File: src/rtl/sync_arith_unit_seq.sv
// Signed M-bit ALU: single-cycle add/compare, iterative shift-add multiply and restoring divide.
// Optional SYNC_ARITH_STICKY_ERR_EN makes o_status[3] sticky until i_reset.
//
// state | meaning
// IDLE  | ready for a request
// BUSY  | multiply/divide iterating, one step per cycle
// DONE  | result strobe cycle, back to IDLE next
module sync_arith_unit_seq #(
  parameter int N = 2,
  parameter int M = 4
) (
  input  logic         i_clk,
  input  logic         i_reset,
  input  logic         i_valid,
  output logic         o_ready,
  input  logic [N-1:0] i_op,
  input  logic [M-1:0] i_arg_A,
  input  logic [M-1:0] i_arg_B,
  output logic         o_valid,
  output logic [M-1:0] o_result,
  output logic [3:0]   o_status
);

  localparam int CW = $clog2(M + 1);
  localparam logic [M-1:0]   ONE_M  = 1;
  localparam logic [2*M-1:0] ONE_2M = 1;

  typedef enum logic [1:0] {IDLE, BUSY, DONE} state_t;

  state_t         state_q, state_d;
  logic [CW-1:0]  cnt_q, cnt_d;
  logic [2*M-1:0] prod_q, prod_d;
  logic [M-1:0]   mag_a_q, mag_a_d;
  logic [M-1:0]   mag_b_q, mag_b_d;
  logic           is_div_q, is_div_d;
  logic           sign_q, sign_d;
  logic           valid_q, valid_d;
  logic [M-1:0]   result_q, result_d;
  logic [3:0]     status_q, status_d;

  logic           op_hi;
  logic [M-1:0]   mag_a_in, mag_b_in;
  logic [M-1:0]   add_sum;
  logic           add_ov;
  logic [M-1:0]   cmp_res;

  if (N > 2) begin : g_wide_op
    assign op_hi = |i_op[N-1:2];
  end else begin : g_narrow_op
    assign op_hi = 1'b0;
  end

  assign mag_a_in = i_arg_A[M-1] ? (~i_arg_A + ONE_M) : i_arg_A;
  assign mag_b_in = i_arg_B[M-1] ? (~i_arg_B + ONE_M) : i_arg_B;
  assign add_sum  = i_arg_A + i_arg_B;
  assign add_ov   = (i_arg_A[M-1] == i_arg_B[M-1]) && (add_sum[M-1] != i_arg_A[M-1]);

  always_comb begin
    cmp_res    = '0;
    cmp_res[0] = $signed(i_arg_A) < $signed(i_arg_B);
    cmp_res[1] = (i_arg_A == i_arg_B);
  end

  // One shared adder: accumulate for multiply, trial subtract for divide.
  // prod_q holds {acc, multiplier} for multiply and {remainder, quotient} for divide.
  logic [M:0]     r_sh;
  logic [M+1:0]   alu_x, alu_y, alu_sum;
  logic           alu_cin;
  logic [M-1:0]   r_new;
  logic [2*M-1:0] prod_step;

  always_comb begin
    r_sh = prod_q[2*M-1:M-1];
    if (is_div_q) begin
      alu_x   = {1'b0, r_sh};
      alu_y   = ~{2'b00, mag_b_q};
      alu_cin = 1'b1;
    end else begin
      alu_x   = {2'b00, prod_q[2*M-1:M]};
      alu_y   = prod_q[0] ? {2'b00, mag_a_q} : '0;
      alu_cin = 1'b0;
    end
    alu_sum = alu_x + alu_y + {{(M+1){1'b0}}, alu_cin};
    r_new   = alu_sum[M+1] ? r_sh[M-1:0] : alu_sum[M-1:0];
    if (is_div_q) prod_step = {r_new, prod_q[M-2:0], ~alu_sum[M+1]};
    else          prod_step = {alu_sum[M:0], prod_q[M-1:1]};
  end

  logic [2*M-1:0] prod_signed;
  logic [M-1:0]   quot_signed;
  logic           mul_ov, div_ov;

  always_comb begin
    prod_signed = sign_q ? (~prod_step + ONE_2M) : prod_step;
    quot_signed = sign_q ? (~prod_step[M-1:0] + ONE_M) : prod_step[M-1:0];
    mul_ov      = !((&prod_signed[2*M-1:M-1]) || !(|prod_signed[2*M-1:M-1]));
    // Only a positive quotient of 2^(M-1) is unrepresentable (-2^(M-1) / -1).
    div_ov      = !sign_q && prod_step[M-1];
  end

  logic         fin, fin_ov, fin_err, err_keep;
  logic [M-1:0] fin_res;

  always_comb begin
`ifdef SYNC_ARITH_STICKY_ERR_EN
    err_keep = status_q[3];
`else
    err_keep = 1'b0;
`endif
    state_d  = state_q;
    cnt_d    = cnt_q;
    prod_d   = prod_q;
    mag_a_d  = mag_a_q;
    mag_b_d  = mag_b_q;
    is_div_d = is_div_q;
    sign_d   = sign_q;
    valid_d  = 1'b0;
    result_d = result_q;
    status_d = status_q;
    fin      = 1'b0;
    fin_res  = '0;
    fin_ov   = 1'b0;
    fin_err  = 1'b0;

    case (state_q)
      IDLE: begin
        if (i_valid) begin
          sign_d = i_arg_A[M-1] ^ i_arg_B[M-1];
          cnt_d  = CW'(M);
          if (op_hi) begin
            fin     = 1'b1;
            fin_err = 1'b1;
          end else begin
            case (i_op[1:0])
              2'd0: begin
                fin     = 1'b1;
                fin_res = add_sum;
                fin_ov  = add_ov;
              end
              2'd1: begin
                fin     = 1'b1;
                fin_res = cmp_res;
              end
              2'd2: begin
                state_d  = BUSY;
                is_div_d = 1'b0;
                mag_a_d  = mag_a_in;
                prod_d   = {{M{1'b0}}, mag_b_in};
              end
              default: begin
                if (i_arg_B == '0) begin
                  fin     = 1'b1;
                  fin_err = 1'b1;
                end else begin
                  state_d  = BUSY;
                  is_div_d = 1'b1;
                  mag_b_d  = mag_b_in;
                  prod_d   = {{M{1'b0}}, mag_a_in};
                end
              end
            endcase
          end
        end
      end
      BUSY: begin
        prod_d = prod_step;
        cnt_d  = cnt_q - CW'(1);
        if (cnt_q == CW'(1)) begin
          fin     = 1'b1;
          fin_res = is_div_q ? quot_signed : prod_signed[M-1:0];
          fin_ov  = is_div_q ? div_ov : mul_ov;
        end
      end
      DONE:    state_d = IDLE;
      default: state_d = IDLE;
    endcase

    if (fin) begin
      state_d  = DONE;
      valid_d  = 1'b1;
      result_d = fin_res;
      status_d = {fin_err | err_keep, fin_res[M-1], fin_res == '0, fin_ov};
    end
  end

  always_ff @(posedge i_clk) begin
    if (i_reset) begin
      state_q  <= IDLE;
      cnt_q    <= '0;
      prod_q   <= '0;
      mag_a_q  <= '0;
      mag_b_q  <= '0;
      is_div_q <= 1'b0;
      sign_q   <= 1'b0;
      valid_q  <= 1'b0;
      result_q <= '0;
      status_q <= 4'b0010;
    end else begin
      state_q  <= state_d;
      cnt_q    <= cnt_d;
      prod_q   <= prod_d;
      mag_a_q  <= mag_a_d;
      mag_b_q  <= mag_b_d;
      is_div_q <= is_div_d;
      sign_q   <= sign_d;
      valid_q  <= valid_d;
      result_q <= result_d;
      status_q <= status_d;
    end
  end

  assign o_ready  = (state_q == IDLE);
  assign o_valid  = valid_q;
  assign o_result = result_q;
  assign o_status = status_q;

endmodule

File: config.mk
export PLATFORM = asap7
export DESIGN_NAME = sync_arith_unit_seq
export DESIGN_NICKNAME = d
export VERILOG_FILES = /design/src/rtl/sync_arith_unit_seq.sv
export SDC_FILE = /design/constraint.sdc
export NUM_CORES = 1
export LEC_CHECK = 0
export BUFFER_PORTS_ARGS = -buffer_cell BUFx2_ASAP7_75t_R
export CAP_MARGIN = 10
export CELL_PAD_IN_SITES_DETAIL_PLACEMENT = 0
export CELL_PAD_IN_SITES_GLOBAL_PLACEMENT = 1
export CORE_MARGIN = 1
export CORE_UTILIZATION = 39
export CORNER = TC
export CTS_BUF_LIST = BUFx2_ASAP7_75t_R
export CTS_CLUSTER_SIZE = 10
export DETAILED_ROUTE_END_ITERATION = 7
export PLACE_DENSITY_LB_ADDON = 0.05
export REMOVE_ABC_BUFFERS = 1
export SLEW_MARGIN = 20
export SYNTH_ARGS = -nofsm -noshare
export SYNTH_HDL_FRONTEND = slang
export SYNTH_SLANG_ARGS = --single-unit
export TNS_END_PERCENT = 20
File: constraint.sdc
# times in ps, capacitances in fF
create_clock -name i_clk -period 470 [get_ports i_clk]
set_input_delay 0 -clock i_clk [delete_from_list [all_inputs] [get_ports i_clk]]
set_output_delay 0 -clock i_clk [all_outputs]
set_load 0.5 [all_outputs]
==> results of run 1 <==
placed cells by master (no fill, tap or decap), drive strengths merged, types with 12 or more instances in the layout:
cell	n
INV	47
BUF	37
DFFHQN	31
NAND2	28
AND2	22
OR3	17
OA211	17
AO21	14
XNOR2	14
OA21	13
AND3	12
through the flow:
step           hold WS (ps)  utilization  total power, mW
6_report              0.424        0.441            0.199
5_1_grt                2.02        0.441            0.206
4_1_cts                1.24        0.440            0.200
3_5_place_dp           36.3        0.429            0.158
3_3_place_gp           36.3        0.429            0.158
2_1_floorplan         -5.29            -            0.146
metal layers:
| metal | vias to the layer above | GRT usage | wire [um] |
|---|---|---|---|
| M1 | 1107 | - | - |
| M2 | 1507 | 0.179 | 360 |
| M3 | 98 | 0.134 | 359 |
| M4 | 16 | 0.0159 | 36 |
| M5 | 0 | 0.0186 | 16 |
| M6 | 0 | 0 | 0 |
| M7 | - | 0 | 0 |
area by class of cell:
class,instances,area (um^2),share of cell area
Clock buffer,5,0.365,0.00904
Clock inverter,3,0.204,0.00507
Inverter,44,2.00,0.0496
Multi-Input combinational cell,218,24.3,0.603
Sequential cell,31,9.04,0.224
Tap cell,70,2.04,0.0507
Timing Repair Buffer,32,2.36,0.0586
repair_timing:
action	CTS	global route
setup buffers	0	0
hold buffers	7	1
endpoints found under the hold margin	11	1
resized for setup	0	0
kinds of logic (layout without fill, tap and decap cells):
logic type | after synthesis | after routing
buffers and inverters | 59 | 84
AOI/OAI and AO/OA | 82 | 82
xor gates and xnor gates | 17 | 17
adders and majority gates | 7 | 7
and+or+nand+nor | 112 | 112
DFF | 31 | 31
final timing paths:
kind / cells past startpoint / end / slack, ps / startpoint
max reg2reg: 10 / o_status[0]$_SDFFE_PP0P_ / 26 / is_div_q$_SDFFE_PP0P_
max: 10 / o_status[0]$_SDFFE_PP0P_ / 26 / is_div_q$_SDFFE_PP0P_
min reg2reg: 1 / o_result[2]$_SDFFE_PP0P_ / 51 / o_result[2]$_SDFFE_PP0P_
min: 4 / mag_b_q[3]$_SDFFE_PP0P_ / 0.4 / i_arg_B[3]
power groups by stage:
| stage | Combinational [mW] | Sequential (mW) | Clock (mW) |
|---|---|---|---|
| after detailed placement | 0.0651 | 0.0928 | 0 |
| after floorplan | 0.0527 | 0.0929 | 0 |
| final | 0.0662 | 0.0893 | 0.0432 |
| after global placement | 0.0654 | 0.0929 | 0 |
| after CTS | 0.0663 | 0.0893 | 0.0443 |
| after global routing | 0.0696 | 0.0897 | 0.0469 |
flip-flops by register name (all words and copies together) (netlist names), 2 cells and up:
signal and cells:
prod_q 8, o_status 4, state_q 2, cnt_q 3, mag_b_q 4, mag_a_q 4, o_result 3
worst max-delay path, delay by kind of cell (launching register included):
| family | cells | cell delay, ps |
|---|---|---|
| buffers and inverters | 1 | 31 |
| AO/OA/AOI/OAI | 4 | 115 |
| flip-flops | 1 | 93 |
| AND/OR/NAND/NOR | 5 | 203 |
==> reports/metrics.yaml, run 1 <==
cts:
  cts_root_buf: "BUFx2"
  clock_path_buffers: 2
  htree_levels: 2
  cts_tree: "done"
  clkSlewWorstSetupHoldPaths_ps: 33
  clock-sinks: 31
  clk-insertion-delay-late_ps: 53
  cts-buffers-inserted: 5
sta:
  finClkSkew_ps: 5.39
  worst-slew-pin-transition_ps: 131
  setup_ws_ps: 25.6
  maxSlewHeadroom: 0.591
  hold_violations: 0
  post-route-min-period_ps: 444
  drv_slew: 0
  maxClockFrequency_mhz: 2250
  period_share: 0.946
  setup_tns_ps: 0
  rsz0062_at_grt: "no"
  setup_viol_count_final: 0
power_and_ir_drop:
  clkPwrFrac: 0.217
  leakagePower_nw: 34.7
  swShare: 0.354
  comb_power_share: 0.333
  p_per_area_nw_per_um2: 4930
  power_frac_seq: 0.450
  internal_power_mw: 0.128
  ir_worst_vdd_mv: 1.60
  p_sw_mw: 0.0703
synthesis:
  syn-cell-area_um2: 36.9
  syn_area_per_cell_um2: 0.120
  ys_ff_latch: 31
  synthArstFlopShare: 0
  yosys.area_share.simple: 0.281
  synth.most_common_cell: "INVx1"
  synthTopCellsByCount: "INVx1, DFFHQNx1, NAND2x1"
  synth-seq-area-share: 0.245
  synth-compound-area-share: 0.273
  synth_top_area_cell: "DFFHQNx1"
  synthCells: 308
  synth_top_cells_by_area: "DFFHQNx1, NAND2x1, XNOR2x2"
  synth_flop_cell: "DFFHQNx1"
  yosysWarnings: 1
  synthAdderAreaFrac: 0.0308
  synth_cell_types: 41
  synth_top_cell_area_share: 0.245
  synth_comb_area_leader: "simple AND/OR/NAND/NOR gates"
  synthXorXnorAreaFrac: 0.0739
placement:
  dp_slack_ps: 32.8
  postPlaceCellArea_um2: 39.1
  gp_congestion: 0.537
  numPortBuffers: 22
  hpwl_um: 604
  placed_cells: 387
worst_setup_path:
  crit_chain: "INVx6, OR3x1, OA211x2, OR4x1, NAND3x1, AOI221x1, OR5x1, OR4x1, OA21x2, AO32x1"
  crit_top_cell: "OR4x1"
  cp_max_fo: 19
  critPathSlowestCell: "DFFHQNx1"
  cp.arrival_ps: 497
  max_stage_delay_ps: 93
  worst_setup_path_end_kind: "register"
  critPathKind: "reg2reg"
  cp-start-kind: "register"
  required_ps: 522
die:
  core_area_um2: 91.3
  fp.dieH_um: 11.7
  die_w_um: 11.7
  num_rows: 35
  start_util: 0.404
  die_area_um2: 138
  ios: 23
worst_hold_path:
  hold_path_class: "in2reg"
detailed_routing:
  wl_per_cell_um: 1.92
  route.detailed.drc: 0
  firstDrtPassIters: 3
  wirelength_um: 772
  vias_per_cell: 6.77
  antenna_left: 0
  drt_iter0_drc: 69
  routed-via-count: 2728
cells_and_area:
  fill_cells: 512
  diodes: 0
  area_delta_synth_final_pct: 9.16
  drive_above_1_share: 0.378
  final_cells: 403
  nets: 348
  final_area_um2: 40.3
job:
  cap_violations: 0
global_routing:
  grt_pass1_vias: 2457
  groute.usage.overall: 0.0714
  grt_max_degree: 20
  grt_first_pass_wirelength_um: 1250
  grt-ovfl-total: 0
run_status:
  status: "finished clean"
Power figures use the tool's default switching activity.
==> inputs of run 2 (changes only) <==
--- a/config.mk
+++ b/config.mk
@@ -5,6 +5,7 @@
 export SDC_FILE = /design/constraint.sdc
 export NUM_CORES = 1
 export LEC_CHECK = 0
+export ABC_AREA = 1
 export BUFFER_PORTS_ARGS = -buffer_cell BUFx2_ASAP7_75t_R
 export CAP_MARGIN = 10
 export CELL_PAD_IN_SITES_DETAIL_PLACEMENT = 0
@@ -16,6 +17,7 @@
 export CTS_CLUSTER_SIZE = 10
 export DETAILED_ROUTE_END_ITERATION = 7
 export PLACE_DENSITY_LB_ADDON = 0.05
+export RECOVER_POWER = 25
 export REMOVE_ABC_BUFFERS = 1
 export SLEW_MARGIN = 20
 export SYNTH_ARGS = -nofsm -noshare
==> reports/metrics.yaml, run 2 <==
cells_and_area:
  final_cells: 424
  area_delta_synth_final_pct: 10.2
  nets: 367
  largest_reg_flops: 8
  fill_cells: 579
  drive_above_1_share: 0.324
  final_util: 0.435
  diodes: 0
  layout_commonest_cell: "INVx1"
  final_cell_mix: "INVx1, BUFx2, NOR2x1, DFFHQNx1, NAND2x1"
  top_register: "prod_q"
sta:
  period_share: 0.912
  drv_slew: 0
  maxSlewHeadroom: 0.568
  setup_viol_count_final: 0
  finClkSkew_ps: 5.12
  post-route-min-period_ps: 429
  maxClockFrequency_mhz: 2330
  worst-slew-pin-transition_ps: 138
  rsz0062_at_grt: "no"
  hold_violations: 0
die:
  die_w_um: 11.8
  core_area_um2: 95.0
  die_area_um2: 139
  ios: 23
  start_util: 0.394
  num_rows: 36
  fp.dieH_um: 11.8
worst_setup_path:
  worst_setup_path_end_kind: "register"
  cp_max_fo: 20
  rrSetupSlack_ps: 41
  required_ps: 510
  critPathSlowestCell: "DFFHQNx1"
  cp-start-kind: "register"
  crit_chain: "BUFx3, NOR2x2, INVx2, NAND2x2, INVx2, NOR2x1, OAI21x1, NAND2x1, OAI21x1, OAI21x1, AO21x1, AND2x2, AO21x1, NOR2x1, AOI21x1, NOR2x2"
  critPathKind: "reg2reg"
  cp.arrival_ps: 469
  max_stage_delay_ps: 59
  path_buf_inv: 3
  crit_top_cell: "OAI21x1"
  cp_top_family: "compound AO/OA/AOI/OAI gates"
synthesis:
  synth-seq-area-share: 0.241
  ys_ff_latch: 31
  syn_area_per_cell_um2: 0.117
  yosysWarnings: 1
  synth_top_cells_by_area: "DFFHQNx1, NOR2x1, OAI21x1"
  synthCells: 321
  synthArstFlopShare: 0
  synth_cell_types: 44
  synth.most_common_cell: "INVx1"
  syn-cell-area_um2: 37.5
  synthTopCellsByCount: "INVx1, NOR2x1, DFFHQNx1"
  synth_flop_cell: "DFFHQNx1"
  synth_top_cell_area_share: 0.241
  synth_top_area_cell: "DFFHQNx1"
power_and_ir_drop:
  swShare: 0.345
  comb_power_share: 0.331
  power_frac_seq: 0.451
  ir_worst_vdd_mv: 1.20
  p_per_area_nw_per_um2: 4710
  leakagePower_nw: 36.2
  internal_power_mw: 0.127
  p_sw_mw: 0.0670
  clkPwrFrac: 0.218
detailed_routing:
  firstDrtPassIters: 2
  routed-via-count: 2667
  vias_per_cell: 6.29
  wirelength_um: 763
  drt_iter0_drc: 44
  route.detailed.drc: 0
  wl_per_cell_um: 1.80
  antenna_left: 0
cts:
  cts_tree: "done"
  clock_path_buffers: 2
  clock-sinks: 31
  cts-buffers-inserted: 5
  cts_root_buf: "BUFx2"
  clkSlewWorstSetupHoldPaths_ps: 30
  ctsResizeCount: 0
  clk-insertion-delay-late_ps: 51
  htree_levels: 2
  cts_setup_buffers: 0
placement:
  hpwl_um: 633
  numPortBuffers: 22
  placed_cells: 407
  gp_congestion: 0.550
global_routing:
  grt-ovfl-total: 0
  grt_max_degree: 21
  grt_first_pass_wirelength_um: 1230
  grt_pass1_vias: 2525
  groute.usage.overall: 0.0702
worst_hold_path:
  hold_path_class: "in2reg"
job:
  cap_violations: 0
run_status:
  status: "finished clean"
[run 2: final timing paths]
kind / start / end / depth (start not counted)
worst max register to register: is_div_q$_SDFFE_PP0P_ / o_status[1]$_SDFFE_PP1P_ / 16
worst max-delay path: is_div_q$_SDFFE_PP0P_ / o_status[1]$_SDFFE_PP1P_ / 16
worst min register to register: o_status[2]$_SDFFE_PP0P_ / o_status[2]$_SDFFE_PP0P_ / 1
worst min-delay path: i_arg_B[0] / mag_b_q[0]$_SDFFE_PP0P_ / 3
[run 2: timing repair]
| action | in CTS | in global routing |
|---|---|---|
| setup endpoints to repair | 0 | 0 |
| hold endpoints to repair | 10 | 0 |
| hold buffers | 9 | 0 |
[run 2: tightest hold or removal path, cell delays in order]
cell	delay (ps)
BUFx2	15
BUFx2	28
OA21x2	27
[run 2: area by class of cell]
cell class	count	area, um^2	share of cell area
clock buffers	7	0.510	0.0124
clock inverters	1	0.0583	0.00141
flip-flops and latches	31	9.04	0.219
multi-input cells	225	24.7	0.597
well taps	72	2.10	0.0508
repair buffers	33	2.43	0.0589
inverters	55	2.51	0.0607
[run 2: cell families (layout without fill, tap and decap cells)]
logic type                 count (synthesis)  count (layout)  share of synthesized area
adders and majority gates                  5               5                     0.0233
buffers and inverters                     65              96                      0.101
AOI/OAI and AO/OA                         99              99                      0.301
and+or+nand+nor                          106             106                      0.269
DFF                                       31              31                      0.241
xor gates and xnor gates                  15              15                     0.0646
[run 2: routing by layer]
metal,part of all wire,wire [um],global-route usage
M7,0,0,0
M6,0,0,0
M3,0.52,397,0.152
M5,0.026,20,0.0178
M4,0.031,24,0.0131
M2,0.42,321,0.156
[run 2: power by group through the flow]
stage          logic, mW  clock network (mW)  registers (mW)
2_1_floorplan     0.0516                   0          0.0918
3_3_place_gp      0.0635                   0          0.0913
3_5_place_dp      0.0633                   0          0.0912
4_1_cts           0.0648              0.0435          0.0878
5_1_grt           0.0679              0.0459          0.0880
6_report          0.0643              0.0425          0.0878
[run 2: stage by stage]
stage	instance area [um^2]	setup WS, ps	power, mW	TNS [ps]	hold slack, ps
final	41.3	41.2	0.195	0	3.62
after global routing	41.3	20.7	0.202	0	0.727
after CTS	41.3	40.6	0.196	0	1.60
after detailed placement	40.1	40.1	0.155	0	27.2
after global placement	40.1	42.1	0.155	0	26.8
after floorplan	36.2	-26.8	0.143	-67.4	-5.29
==> inputs of run 3 (changes only) <==
--- a/config.mk
+++ b/config.mk
@@ -16,7 +16,7 @@
 export CTS_BUF_LIST = BUFx2_ASAP7_75t_R
 export CTS_CLUSTER_SIZE = 10
 export DETAILED_ROUTE_END_ITERATION = 7
-export PLACE_DENSITY_LB_ADDON = 0.05
+export PLACE_DENSITY_LB_ADDON = 0.1
 export RECOVER_POWER = 25
 export REMOVE_ABC_BUFFERS = 1
 export SLEW_MARGIN = 20
==> reports/metrics.yaml, run 3 (same netlist as run 2, synthesis figures left out) <==
cells_and_area:
  largest_reg_flops: 8
  multi_input_area_um2: 24.7
  nets: 369
  layout_commonest_cell: "INVx1"
  area_delta_synth_final_pct: 10.8
  regArea_um2: 9.04
  fill_cells: 513
  final_util: 0.437
  top_register: "prod_q"
  drive_above_1_share: 0.328
  final_cell_mix: "INVx1, BUFx2, NOR2x1, DFFHQNx1, NAND2x1"
  diodes: 0
detailed_routing:
  wirelength_um: 755
  wl_per_cell_um: 1.77
  vias_per_cell: 6.17
  drt_iter0_drc: 66
  firstDrtPassIters: 3
  antenna_left: 0
  routed-via-count: 2630
  route.detailed.drc: 0
sta:
  maxSlewHeadroom: 0.587
  hold_violations: 0
  rsz0062_at_grt: "no"
  setup_viol_count_final: 0
  maxClockFrequency_mhz: 2250
  worst-slew-pin-transition_ps: 132
  holdWs_ps: 3.76
  finClkSkew_ps: 5.63
  post-route-min-period_ps: 444
  period_share: 0.946
  drv_slew: 0
worst_setup_path:
  critPathKind: "reg2reg"
  worst_setup_path_end_kind: "register"
  cp_max_fo: 25
  r2r-start: "is_div_q$_SDFFE_PP0P_"
  worstReg2RegEnd: "o_status[0]$_SDFFE_PP0P_"
  required_ps: 513
  critPathCapture: "o_status[0]$_SDFFE_PP0P_"
  r2r_cells: 16
  cp.arrival_ps: 487
  startpoint: "is_div_q$_SDFFE_PP0P_"
  rrSetupSlack_ps: 26
  cp-start-kind: "register"
global_routing:
  grt_first_pass_wirelength_um: 1240
  grt-ovfl-total: 0
  grt_max_degree: 26
  grt_pass1_vias: 2501
  groute.usage.overall: 0.0701
die:
  core_area_um2: 95.0
  ios: 23
  fp.dieH_um: 11.8
  num_rows: 36
  die_w_um: 11.8
  start_util: 0.394
  die_area_um2: 139
cts:
  clock_path_buffers: 2
  cts-buffers-inserted: 5
  htree_levels: 2
  clk-insertion-delay-late_ps: 52
  clock-sinks: 31
  cts_tree: "done"
  clkSlewWorstSetupHoldPaths_ps: 35
  ctsResizeCount: 0
  cts_root_buf: "BUFx2"
worst_hold_path:
  hold_path_class: "in2reg"
  hold_depth: 4
placement:
  numPortBuffers: 22
  gp_congestion: 0.555
  hpwl_um: 613
job:
  cap_violations: 0
run_status:
  status: "finished clean"
power_and_ir_drop:
  ir_worst_vdd_mv: 1.46
  p_per_area_nw_per_um2: 4740
  leakagePower_nw: 36.5
==> run 3: cell type report <==
class,count,area share
Multi-Input combinational cell,225,0.594
Sequential cell,31,0.218
Timing Repair Buffer,35,0.0632
Inverter,55,0.0604
Tap cell,72,0.0506
Clock buffer,6,0.0105
Clock inverter,2,0.00351
==> run 3: per-stage QoR <==
step / setup WS, ps / power (mW) / setup TNS, ps / instance area (um^2) / cells
2_1_floorplan: -26.8 / 0.143 / -67.4 / 36.2 / 311
3_3_place_gp: 44.1 / 0.155 / 0 / 40.1 / 406
3_5_place_dp: 42.6 / 0.154 / 0 / 40.1 / 406
4_1_cts: 26.4 / 0.198 / 0 / 41.4 / 425
5_1_grt: 4.63 / 0.203 / 0 / 41.5 / 426
6_report: 25.6 / 0.197 / 0 / 41.5 / 426
==> run 3: what timing repair did <==
item                      in CTS  in global routing
setup buffers                  0                  0
hold endpoints to repair      10                  1
hold buffers                  11                  1
==> run 3: metal layers <==
layer  vias up  GRT usage  wire length [um]
M2        1426      0.175               344
M6           0          0                 0
M5           0     0.0136                14
M1        1110          -                 -
M3          76      0.136               357
M7           -          0                 0
M4          18     0.0163                39
==> run 3: how the worst min path moves through the flow <==
| stage | slack, ps | startpoint | end |
|---|---|---|---|
| 2_1_floorplan | -5 | i_reset | o_status[0]$_SDFFE_PP0P_ |
| 3_3_place_gp | 28 | i_reset | o_status[0]$_SDFFE_PP0P_ |
| 3_5_place_dp | 27 | i_reset | o_status[0]$_SDFFE_PP0P_ |
| 4_1_cts | 0.3 | i_arg_B[0] | mag_b_q[0]$_SDFFE_PP0P_ |
| 5_1_grt | 3 | i_reset | prod_q[2]$_SDFFE_PP0P_ |
| 6_report | 4 | i_reset | prod_q[2]$_SDFFE_PP0P_ |
==> run 3: worst max-delay path, stage by stage (launching register included) <==
cell and delay (ps):
DFFHQNx1 57, BUFx6f 35, INVx6 27, NAND2x1 14
NAND2x1 27, NOR2x1 19, OAI21x1 31, NAND2x1 16
OAI21x1 32, OAI21x1 35, NOR2x2 23, AND3x4 32
NOR3x1 15, OAI21x1 17, AOI21x1 12, AOI21x1 14
BUFx2 20
==> run 3: power breakdown <==
| group | internal [mW] | switching [mW] |
|---|---|---|
| logic | 0.0286 | 0.0364 |
| registers | 0.0836 | 0.00407 |
| clock network | 0.0145 | 0.0296 |
| total | 0.127 | 0.0700 |
